$ cat src/rtl/ft_pkg.sv
// Shared definitions for the lockstep fault-tolerance blocks: FSM state
// encoding and default register-file geometry.
package ft_pkg;

    localparam int FT_ADDR_WIDTH = 5;
    localparam int FT_DATA_WIDTH = 32;

    typedef enum logic [2:0] {
        ST_IDLE    = 3'd0,
        ST_HALT    = 3'd1,
        ST_RESTORE = 3'd2,
        ST_PCRST   = 3'd3,
        ST_FATAL   = 3'd4
    } ft_state_e;

    // A recovery is in flight in every state except the two resting ones.
    function automatic logic state_is_recovering(input ft_state_e s);
        return (s == ST_HALT) || (s == ST_RESTORE) || (s == ST_PCRST);
    endfunction

endpackage

$ cat src/rtl/ft_recovery_ctrl.sv
// Lockstep recovery controller: on a core mismatch it stalls both cores, copies
// the golden shadow register file into both cores and reloads their PC.
module ft_recovery_ctrl
    import ft_pkg::*;
#(
    parameter int ADDR_WIDTH   = FT_ADDR_WIDTH,
    parameter int DATA_WIDTH   = FT_DATA_WIDTH,
    parameter int HALT_TIMEOUT = 16,
    parameter int MAX_RETRY    = 3,
    parameter int CNT_WIDTH    = 8
) (
    input  logic                  clk_i,
    input  logic                  rst_i,
    input  logic                  error_i,
    input  logic                  halted_a_i,
    input  logic                  halted_b_i,
    output logic                  halt_o,
    output logic [ADDR_WIDTH-1:0] rf_raddr_o,
    input  logic [DATA_WIDTH-1:0] rf_rdata_i,
    output logic                  wb_we_o,
    output logic [ADDR_WIDTH-1:0] wb_addr_o,
    output logic [DATA_WIDTH-1:0] wb_data_o,
    output logic                  pc_restore_o,
    output logic                  recovering_o,
    output logic                  fatal_o,
    output logic [CNT_WIDTH-1:0]  recovery_cnt_o
);

    localparam int DEPTH      = 1 << ADDR_WIDTH;
    localparam int TMO_BITS   = $clog2(HALT_TIMEOUT + 1);
    localparam int CTR_W      = (ADDR_WIDTH + 1 > TMO_BITS) ? ADDR_WIDTH + 1 : TMO_BITS;

    localparam logic [CTR_W-1:0]     LAST_RD   = CTR_W'(DEPTH - 1);
    localparam logic [CTR_W-1:0]     LAST_WR   = CTR_W'(DEPTH);
    localparam logic [CTR_W-1:0]     HALT_LAST = CTR_W'(HALT_TIMEOUT - 1);
    localparam logic [CNT_WIDTH-1:0] CNT_MAX   = '1;

    ft_state_e state_q, state_d;

    // One counter serves both the halt timeout and the restore address walk.
    logic [CTR_W-1:0] ctr_q, ctr_d;

    logic                  halt_d;
    logic                  recovering_d;
    logic                  fatal_d;
    logic                  pc_restore_d;
    logic                  wb_we_d;
    logic [ADDR_WIDTH-1:0] wb_addr_d;
    logic [ADDR_WIDTH-1:0] rf_raddr_d;
    logic [CNT_WIDTH-1:0]  recovery_cnt_d;
    logic                  retry_ok;

    assign retry_ok = int'(recovery_cnt_o) < MAX_RETRY;

    // NOTE: every always_comb output gets a default first so no path can infer a latch.
    always_comb begin
        state_d = state_q;
        ctr_d   = ctr_q;

        case (state_q)
            ST_IDLE: begin
                if (error_i) begin
                    ctr_d   = '0;
                    state_d = retry_ok ? ST_HALT : ST_FATAL;
                end
            end

            ST_HALT: begin
                if (halted_a_i && halted_b_i) begin
                    ctr_d   = '0;
                    state_d = ST_RESTORE;
                end else if (ctr_q == HALT_LAST) begin
                    state_d = ST_FATAL;
                end else begin
                    ctr_d = ctr_q + 1'b1;
                end
            end

            // Cycle k reads address k and writes address k-1; one extra cycle
            // drains the final read, after which the walk stops for good.
            ST_RESTORE: begin
                if (ctr_q == LAST_WR) begin
                    state_d = ST_PCRST;
                end else begin
                    ctr_d = ctr_q + 1'b1;
                end
            end

            ST_PCRST: state_d = ST_IDLE;

            ST_FATAL: state_d = ST_FATAL;

            default: state_d = ST_IDLE;
        endcase
    end

    // Output values for the next cycle, so every port comes straight from a flop.
    always_comb begin
        halt_d         = (state_d != ST_IDLE);
        recovering_d   = state_is_recovering(state_d);
        fatal_d        = (state_d == ST_FATAL);
        pc_restore_d   = (state_d == ST_PCRST);
        wb_we_d        = (state_d == ST_RESTORE) && (state_q == ST_RESTORE);
        wb_addr_d      = wb_we_d ? ctr_q[ADDR_WIDTH-1:0] : '0;
        rf_raddr_d     = rf_raddr_o;
        recovery_cnt_d = recovery_cnt_o;

        if ((state_d == ST_RESTORE) && (ctr_d <= LAST_RD)) begin
            rf_raddr_d = ctr_d[ADDR_WIDTH-1:0];
        end

        if ((state_d == ST_PCRST) && (state_q == ST_RESTORE) && (recovery_cnt_o != CNT_MAX)) begin
            recovery_cnt_d = recovery_cnt_o + 1'b1;
        end
    end

    // NOTE: sequential state uses non-blocking assignments so every flop samples pre-edge values.
    always_ff @(posedge clk_i) begin
        if (rst_i) begin
            state_q        <= ST_IDLE;
            ctr_q          <= '0;
            halt_o         <= 1'b0;
            recovering_o   <= 1'b0;
            fatal_o        <= 1'b0;
            pc_restore_o   <= 1'b0;
            wb_we_o        <= 1'b0;
            wb_addr_o      <= '0;
            rf_raddr_o     <= '0;
            recovery_cnt_o <= '0;
        end else begin
            state_q        <= state_d;
            ctr_q          <= ctr_d;
            halt_o         <= halt_d;
            recovering_o   <= recovering_d;
            fatal_o        <= fatal_d;
            pc_restore_o   <= pc_restore_d;
            wb_we_o        <= wb_we_d;
            wb_addr_o      <= wb_addr_d;
            rf_raddr_o     <= rf_raddr_d;
            recovery_cnt_o <= recovery_cnt_d;
        end
    end

    // The shadow file answers one cycle after the registered read address, so
    // its data lines up with the registered write strobe and is only gated here.
    assign wb_data_o = wb_we_o ? rf_rdata_i : '0;

endmodule

$ cat config.mk
export PLATFORM = ihp-sg13g2
export DESIGN_NAME = ft_recovery_ctrl
export DESIGN_NICKNAME = d
export VERILOG_FILES = /design/src/rtl/ft_pkg.sv /design/src/rtl/ft_recovery_ctrl.sv
export SDC_FILE = /design/constraint.sdc
export NUM_CORES = 1
export LEC_CHECK = 0
export ABC_CLOCK_PERIOD_IN_PS = 2250
export BUFFER_PORTS_ARGS = -buffer_cell sg13g2_buf_2
export CORE_MARGIN = 24
export CORE_UTILIZATION = 51
export DETAILED_ROUTE_END_ITERATION = 10
export GPL_TIMING_DRIVEN = 0
export PLACE_DENSITY = 0.84
export SLEW_MARGIN = 20
export SYNTH_ARGS = -nofsm -noshare
export SYNTH_HDL_FRONTEND = slang
export SYNTH_SLANG_ARGS = --single-unit
$ cat constraint.sdc
create_clock -name clk_i -period 2.25 [get_ports clk_i]
set_input_delay 0.45 -clock clk_i [delete_from_list [all_inputs] [get_ports clk_i]]
set_output_delay 0.45 -clock clk_i [all_outputs]
set_load 0.01 [all_outputs]
==> results of run 1 <==
final cells by class:
cell class / instances / area share, %
repair buffers: 98 / 20.1
multi-input cells: 147 / 33.2
tie cells: 31 / 5.18
clock buffers: 9 / 3.01
flip-flops and latches: 31 / 34.9
inverters: 8 / 1.00
clock inverters: 1 / 0.125
plain buffers: 11 / 2.42
report_power, final:
group,internal [mW],switching (mW)
clock network,0.147,0.121
logic,0.0440,0.0471
registers,0.757,0.00407
critical path, cell delays in order (launching register included):
cell and delay [ps]:
dfrbpq_1 180, buf_8 70, buf_1 130, nor4_1 210, nand4_1 220, buf_4 130, buf_1 140, nor4_1 210
xnor2_1 140, nor2_1 50
sequential cells by signal (all words and copies together), names as in the netlist:
name,cells
wb_addr_o,5
pc_restore_o,1
ctr_q,6
recovery_cnt_o,8
wb_we_o,1
state_q,2
fatal_o,1
recovering_o,1
rf_raddr_o,5
halt_o,1
cells in the final DEF, fill, tap and decap left out, drive strengths merged:
cell,netlist,layout
nor2,15,15
dfrbpq,31,31
nor4,8,8
mux2,5,5
a221oi,1,1
nor2b,8,8
nor3,12,12
nand2,8,8
a22oi,6,6
and2,39,39
xnor2,6,6
nand2b,5,5
nand3b,1,1
tiehi,1,31
a21oi,11,11
nand4,2,2
o21ai,10,10
or2,2,2
inv,8,9
buf,11,118
nand3,6,6
and3,2,2
metal layers:
metal / GRT usage, % / vias up / part of all wire [%]
Metal3: 11.8 / 28 / 54
Metal2: 14.3 / 756 / 44
Metal1: - / 937 / -
Metal5: 0 / - / 0
Metal4: 0 / 0 / 1.9
through the flow:
step           instances  utilization [%]
2_1_floorplan        228                -
3_3_place_gp         318             70.6
3_5_place_dp         326             71.6
4_1_cts              336             73.9
5_1_grt              336             73.9
6_report             336             73.9
cells by family after synthesis:
group	Yosys count
AO/OA/AOI/OAI	28
flip-flops	31
XOR/XNOR	6
buffers and inverters	19
multiplexers	5
AND/OR/NAND/NOR	108
other	1
how the worst max path moves through the flow:
stage / from / endpoint / slack (ps) / depth (start not counted)
2_1_floorplan: halted_b_i / rf_raddr_o[0] / 910 / 6
3_3_place_gp: halted_b_i / rf_raddr_o[0] / 690 / 7
3_5_place_dp: halted_b_i / rf_raddr_o[0] / 640 / 7
4_1_cts: ctr_q[0] / recovery_cnt_o[5] / 650 / 9
5_1_grt: ctr_q[0] / recovery_cnt_o[5] / 520 / 9
6_report: ctr_q[0] / recovery_cnt_o[5] / 650 / 9
==> results.toml, run 1 <==
[finish]
nFillCells = 302
multiInputGateArea_um2 = 1440
seq_area_um2 = 1520
n_antenna_cell = 0
layout-drive-gt1-share_pct = 31.5
nets = 374
areaGrowthSynthToFinish_pct = 39.4
fin_area_um2 = 4350

[synthesis]
synth_compound_area_share_pct = 8.67
yosys-mux-area-fraction_pct = 2.91
yosysMostFrequentCell = "and2_1"
synth_simple_gate_area_share_pct = 31.9
syn_inst = 198
synth_top_area_share_pct = 48.7
synth_area_um2 = 3120
syn_avg_cell_area_um2 = 15.7
synthTopCellsByCount = "39 x and2_1, 31 x dfrbpq_1, 15 x nor2_1, 11 x a21oi_1"
synth_ff_type = "dfrbpq_1"
synth_area_leaders = "dfrbpq_1 49%, and2_1 11%, nor2_1 3.5%, a21oi_1 3.2%, mux2_1 2.9%"
netlist-cell-type-count = 28
synthXorXnorAreaFrac_pct = 2.79
synth_largest_area_cell = "dfrbpq_1"
ys_seq_area_share_pct = 48.7
synth_comb_area_leader = "simple AND/OR/NAND/NOR gates"
yosysWarnings = 1
synth-seq-cells = 31

[detailed_routing]
routedWlPerCell_um = 22.5
drc = 0
drtPass1Iterations = 4
drt_iter0_drc = 69
via_per_inst = 5.12
wirelength_um = 7560
wl_metal4_um = 140
wl_metal2_um = 3310
wl_metal3_um = 4100
ant_nets = 0
vias = 1721

[worst_setup_path]
rr_endpoint = "recovery_cnt_o[5]"
rrSetupSlack_ps = 650
crit_required_ps = 2340
end_kind = "flop"
arrival_ps = 1700
critPathMaxFanout = 8
worst_setup_path_start_kind = "flop"
crit_type = "reg -> reg"
ff2ff_path_depth = 9
worstReg2RegStart = "ctr_q[0]"

[timing]
hold_viol = 0
fanout_violations = 0
timing.final.max_slew_violations = 0
period_share_pct = 71.3
slew_headroom_pct = 83.1
finalSetupTns_ps = 0
finalSetupViolCount = 0
worst_slew_pin_slew_ps = 424
period_needed_ps = 1600
rsz0062_at_grt = "no"
hold_ws_ps = 327
final.setup.worst_slack_ps = 646
clock.fmax_ghz = 0.624
fin_skew_ps = 2.69

[grt]
track_usage_pct = 6.48
antenna_found_initial = 0
grt_pass1_vias = 1673
grt-ovfl-total = 0
grt_max_degree = 9
grt_pass1_wl_um = 11200

[die]
tap_cells = 0
dieWidth_um = 126
coreArea_um2 = 5880
start_util_pct = 53.0
io_pins = 92
die_area_um2 = 15900
rows = 20
dieHeight_um = 126

[placement]
post-place-ws_ps = 644
io_buffer_count = 90
place_area_um2 = 4210
gp_routability_congestion = 0.644
hpwlAfterDp_um = 6450

[worst_hold_path]
whs_path_depth = 2
min_to = "recovery_cnt_o[7]"
min_from = "recovery_cnt_o[7]"
min-delay-path-class = "reg -> reg"

[cts]
htree_levels = 3
numClockSinks = 31
cts_buffers = 9
postCtsSetupBuffers = 0
cts.repair.resized = 0
cts_tree = "done"
ctsHoldBuffers = 0
root_buffer = "buf_4"
clk_latency_ps = 210
clockBufferDepth = 2
clk_pin_slew_ps = 40

[status]
status = "complete, no violations"

[power]
worst_ir_drop_vdd_mv = 2.11
p_leak_nw = 117
power.density_nw_per_um2 = 258
p_total_mw = 1.12

[job]
drv_cap = 0
Note: power is estimated with default switching activity, not from simulation.
==> run 2, diff against run 1 <==
--- a/config.mk
+++ b/config.mk
@@ -5,13 +5,13 @@
 export SDC_FILE = /design/constraint.sdc
 export NUM_CORES = 1
 export LEC_CHECK = 0
-export ABC_CLOCK_PERIOD_IN_PS = 2250
+export ABC_CLOCK_PERIOD_IN_PS = 1500
 export BUFFER_PORTS_ARGS = -buffer_cell sg13g2_buf_2
 export CORE_MARGIN = 24
-export CORE_UTILIZATION = 51
+export CORE_UTILIZATION = 48
 export DETAILED_ROUTE_END_ITERATION = 10
 export GPL_TIMING_DRIVEN = 0
-export PLACE_DENSITY = 0.84
+export PLACE_DENSITY = 0.8
 export SLEW_MARGIN = 20
 export SYNTH_ARGS = -nofsm -noshare
 export SYNTH_HDL_FRONTEND = slang
==> constraint.sdc (replaced) <==
create_clock -name clk_i -period 1.5 [get_ports clk_i]
set_input_delay 0.3 -clock clk_i [delete_from_list [all_inputs] [get_ports clk_i]]
set_output_delay 0.3 -clock clk_i [all_outputs]
set_load 0.01 [all_outputs]
==> run 2 against run 1 <==
  * Combinational power rose by 58%
  * Global-route usage about the same
  * Total power is 51% higher
  * Hold slack worse by 2.6 ps
  * Final area grew 2.5%
  * Clock power up 49%
  * Routed wire length is 8.4% higher
  * Critical endpoint unchanged
==> results.toml, run 2 (same netlist as run 1, synthesis figures left out) <==
[cts]
clockBufferDepth = 2
clk_pin_slew_ps = 40
htree_levels = 3
cts_tree = "done"
numClockSinks = 31
root_buffer = "buf_4"
clk_latency_ps = 210
cts_buffers = 9

[timing]
fanout_violations = 0
rsz0062_at_grt = "no"
final.setup.worst_slack_ps = 85.3
hold_viol = 0
period_share_pct = 94.3
finalSetupTns_ps = 0
clock.fmax_ghz = 0.707
worst_slew_pin_slew_ps = 358
timing.final.max_slew_violations = 0
period_needed_ps = 1410
slew_headroom_pct = 85.7
fin_skew_ps = 2.45
finalSetupViolCount = 0

[detailed_routing]
via_per_inst = 5.14
routedWlPerCell_um = 23.8
drtPass1Iterations = 4
drt_iter0_drc = 80
drc = 0
ant_nets = 0
wirelength_um = 8190
vias = 1769

[worst_setup_path]
worst_setup_path_start_kind = "flop"
arrival_ps = 1510
crit_type = "reg -> reg"
crit_required_ps = 1590
end_kind = "flop"
critPathMaxFanout = 8

[grt]
antenna_found_initial = 0
grt_pass1_wl_um = 11400
track_usage_pct = 6.46
grt_max_degree = 9
grt_pass1_vias = 1745
grt-ovfl-total = 0

[die]
die_area_um2 = 16500
tap_cells = 0
rows = 20
io_pins = 92
start_util_pct = 51.4
dieWidth_um = 129
dieHeight_um = 129
coreArea_um2 = 6060

[power]
p_leak_nw = 124
worst_ir_drop_vdd_mv = 3.99
power.density_nw_per_um2 = 378

[finish]
final_common_cell = "buf_2"
largest-register = "recovery_cnt_o"
n_antenna_cell = 0
stdcell_count = 344
nFillCells = 301
final_cell_mix = "95 x buf_2, 39 x and2_1, 31 x dfrbpq_1, 31 x tiehi, 20 x buf_1"
top_regs = "recovery_cnt_o x8, ctr_q x6"
layout-drive-gt1-share_pct = 33.4
fin_area_um2 = 4460
nets = 382
largest_reg_flops = 8
areaGrowthSynthToFinish_pct = 43.0

[status]
status = "complete, no violations"

[placement]
hpwlAfterDp_um = 6710
place_area_um2 = 4210
dp_cells = 326
gp_routability_congestion = 0.627
post-place-ws_ps = -68.3
io_buffer_count = 90

[job]
drv_cap = 0

[worst_hold_path]
min-delay-path-class = "reg -> reg"
-- run 2: report_power, final --
part | internal (mW) | switching, mW | total (mW)
Clock | 0.220 | 0.179 | 0.400
Sequential | 1.14 | 0.00672 | 1.14
Combinational | 0.0701 | 0.0738 | 0.144
Total | 1.43 | 0.260 | 1.69
-- run 2: final cells by class --
| type | instances | area [um2] | share of cell area [%] |
|---|---|---|---|
| clock buffers | 9 | 131 | 2.93 |
| repair buffers | 106 | 940 | 21.1 |
| multi-input cells | 147 | 1490 | 33.3 |
| tie cells | 31 | 225 | 5.05 |
| clock inverters | 1 | 5.44 | 0.122 |
| flip-flops and latches | 31 | 1520 | 34.1 |
| inverters | 8 | 45.4 | 1.02 |
| plain buffers | 11 | 105 | 2.36 |
-- run 2: critical path, cell delays in order, from the launching register on --
cell	delay (ps)
dfrbpq_1	190
buf_8	80
buf_2	100
nor4_2	130
nand4_1	180
buf_4	120
buf_2	120
nor4_1	190
xnor2_1	130
nor2_1	50
-- run 2: through the flow --
step | hold slack [ps] | power, mW | util, %
2_1_floorplan | 297 | 1.23 | -
3_3_place_gp | 315 | 1.28 | 68.5
3_5_place_dp | 310 | 1.29 | 69.5
4_1_cts | 324 | 1.69 | 72.2
5_1_grt | 339 | 1.75 | 73.5
6_report | 325 | 1.69 | 73.5
-- run 2: metal layers --
metal / up-vias / wire length, um / GRT usage (%)
Metal1: 952 / - / -
Metal2: 766 / 3620 / 15.0
Metal3: 51 / 4300 / 11.2
Metal4: 0 / 272 / 0
Metal5: - / 0 / 0
-- run 2: final timing paths --
kind | startpoint | to | slack (ps) | cells past startpoint
min | recovery_cnt_o[7] | recovery_cnt_o[7] | 320 | 2
max reg2reg | ctr_q[0] | recovery_cnt_o[5] | 90 | 9
max | ctr_q[0] | recovery_cnt_o[5] | 90 | 9
min reg2reg | recovery_cnt_o[7] | recovery_cnt_o[7] | 320 | 2
-- run 2: what timing repair did --
| item | 4_1_cts | 5_1_grt |
|---|---|---|
| hold buffers | 0 | 0 |
| setup buffers | 2 | 6 |
| resized for setup | 2 | 5 |
| pin swaps | 3 | 6 |
| endpoints found under the setup margin | 8 | 12 |
==> run 3, diff against run 2 <==
--- a/config.mk
+++ b/config.mk
@@ -5,7 +5,7 @@
 export SDC_FILE = /design/constraint.sdc
 export NUM_CORES = 1
 export LEC_CHECK = 0
-export ABC_CLOCK_PERIOD_IN_PS = 1500
+export ABC_CLOCK_PERIOD_IN_PS = 1400
 export BUFFER_PORTS_ARGS = -buffer_cell sg13g2_buf_2
 export CORE_MARGIN = 24
 export CORE_UTILIZATION = 48
==> constraint.sdc (replaced) <==
create_clock -name clk_i -period 1.4 [get_ports clk_i]
set_input_delay 0.28 -clock clk_i [delete_from_list [all_inputs] [get_ports clk_i]]
set_output_delay 0.28 -clock clk_i [all_outputs]
set_load 0.01 [all_outputs]
==> run 3 against run 2 <==
  * Hold slack worse by 2.2 ps
  * Worst setup slack better by 15 ps
  * Global-route usage is 0.10 points higher
  * Sequential cell count stayed put
  * Clock-buffer cell count stayed put
  * Final cell count is 0.29% lower
  * Die area stayed put
  * Fmax is 8.9% higher
  * Critical path depth is 3 lower
  * Critical endpoint is now rf_raddr_o[0]
  * Largest power group unchanged
==> results.toml, run 3 (same netlist as run 1, synthesis figures left out) <==
[status]
status = "complete, no violations"

[die]
coreArea_um2 = 6060
dieWidth_um = 129
dieHeight_um = 129
die_area_um2 = 16500
tap_cells = 0
io_pins = 92
rows = 20
start_util_pct = 51.4

[power]
p_total_mw = 1.81
internal_power_mw = 1.54
p_sw_mw = 0.279
pwr-share-clk_pct = 23.6
worst_ir_drop_vdd_mv = 9.08
p_leak_nw = 124
power_frac_comb_pct = 8.8
power.density_nw_per_um2 = 401
p_seq_share_pct = 67.6
swShare_pct = 15.4

[finish]
final_cell_mix = "95 x buf_2, 39 x and2_1, 31 x tiehi"
areaGrowthSynthToFinish_pct = 45.3
top_regs = "recovery_cnt_o x8, ctr_q x6"
fin_area_um2 = 4530
nets = 381
layout-drive-gt1-share_pct = 34.7
largest-register = "recovery_cnt_o"
multiInputGateArea_um2 = 1500
nFillCells = 288
n_antenna_cell = 0
largest_reg_flops = 8
final_util_pct = 74.7
seq_area_um2 = 1520
final_common_cell = "buf_2"

[cts]
numClockSinks = 31
clk_pin_slew_ps = 40
clk_latency_ps = 210
cts_buffers = 9
htree_levels = 3
root_buffer = "buf_4"
clockBufferDepth = 2
cts_tree = "done"

[timing]
period_share_pct = 92.8
fin_skew_ps = 1.93
finalSetupTns_ps = 0
period_needed_ps = 1300
timing.final.max_slew_violations = 0
fanout_violations = 0
slew_headroom_pct = 86.2
clock.fmax_ghz = 0.770
finalSetupViolCount = 0
rsz0062_at_grt = "no"
hold_viol = 0
worst_slew_pin_slew_ps = 347

[grt]
grt_pass1_vias = 1759
grt-ovfl-total = 0
track_usage_pct = 6.56
grt_max_degree = 9
antenna_found_initial = 0
grt_pass1_wl_um = 11600

[placement]
gp_routability_congestion = 0.627
io_buffer_count = 90
place_area_um2 = 4210
hpwlAfterDp_um = 6710

[worst_setup_path]
end_kind = "flop"
worst_setup_path_start_kind = "flop"
rr_endpoint = "rf_raddr_o[0]"
worstReg2RegStart = "ctr_q[1]"
crit_type = "reg -> reg"
ff2ff_path_depth = 6
arrival_ps = 1400
critPathMaxFanout = 7
crit_required_ps = 1500
rrSetupSlack_ps = 100

[worst_hold_path]
min_from = "recovery_cnt_o[7]"
min-delay-path-class = "reg -> reg"
min_to = "recovery_cnt_o[7]"
whs_path_depth = 2

[detailed_routing]
drtPass1Iterations = 4
routedWlPerCell_um = 24.3
drc = 0
ant_nets = 0
via_per_inst = 5.23
drt_iter0_drc = 67
vias = 1794
wirelength_um = 8320

[job]
drv_cap = 0
run 3: timing repair:
| item | in CTS | in global routing |
|---|---|---|
| setup endpoints to repair | 14 | 12 |
| setup buffers | 3 | 5 |
| gates resized for setup | 8 | 9 |
| hold buffers | 0 | 0 |
| pin swaps | 5 | 8 |
run 3: how the worst max path moves through the flow:
stage / from / end / slack, ps / cells past startpoint
floorplan: ctr_q[0] / recovery_cnt_o[5] / 230 / 7
global placement: halted_a_i / rf_raddr_o[0] / 6 / 7
detailed placement: ctr_q[0] / recovery_cnt_o[6] / -170 / 9
CTS: state_q[0] / rf_raddr_o[1] / 4 / 6
global route: ctr_q[1] / recovery_cnt_o[6] / 20 / 7
finish: ctr_q[1] / rf_raddr_o[0] / 100 / 6
run 3: final cells by class:
| cell class | instances | area share [%] |
|---|---|---|
| Clock buffer | 9 | 2.88 |
| Tie cell | 31 | 4.97 |
| Inverter | 8 | 1.00 |
| Timing Repair Buffer | 106 | 22.4 |
| Sequential cell | 31 | 33.6 |
| Buffer | 10 | 1.84 |
| Clock inverter | 1 | 0.120 |
| Multi-Input combinational cell | 147 | 33.2 |
run 3: through the flow:
stage               hold WS, ps  setup slack, ps  cells
CTS                         323             3.81    339
detailed placement          310             -168    326
global placement            315             5.62    318
floorplan                   297              229    228
global route                319             18.7    343
finish                      322              101    343
run 3: worst max-delay path, cell delays in order, from the launching register on:
cell and delay, ps:
dfrbpq_1 260, nand4_1 140, buf_2 130, nor3_2 170
a21oi_1 110, a221oi_1 220, mux2_1 150
run 3: power groups by stage:
stage               clock network (mW)  logic (mW)  registers, mW
detailed placement                   0       0.144           1.24
CTS                              0.442       0.146           1.22
floorplan                            0      0.0778           1.24
global placement                     0       0.137           1.24
global route                     0.480       0.175           1.23
finish                           0.427       0.160           1.23
run 3: metal layers:
layer,track usage [%],wire (um),share of wire [%]
Metal5,0,0,0
Metal4,0.0860,333,4.0
Metal3,11.3,4310,52
Metal2,15.3,3680,44
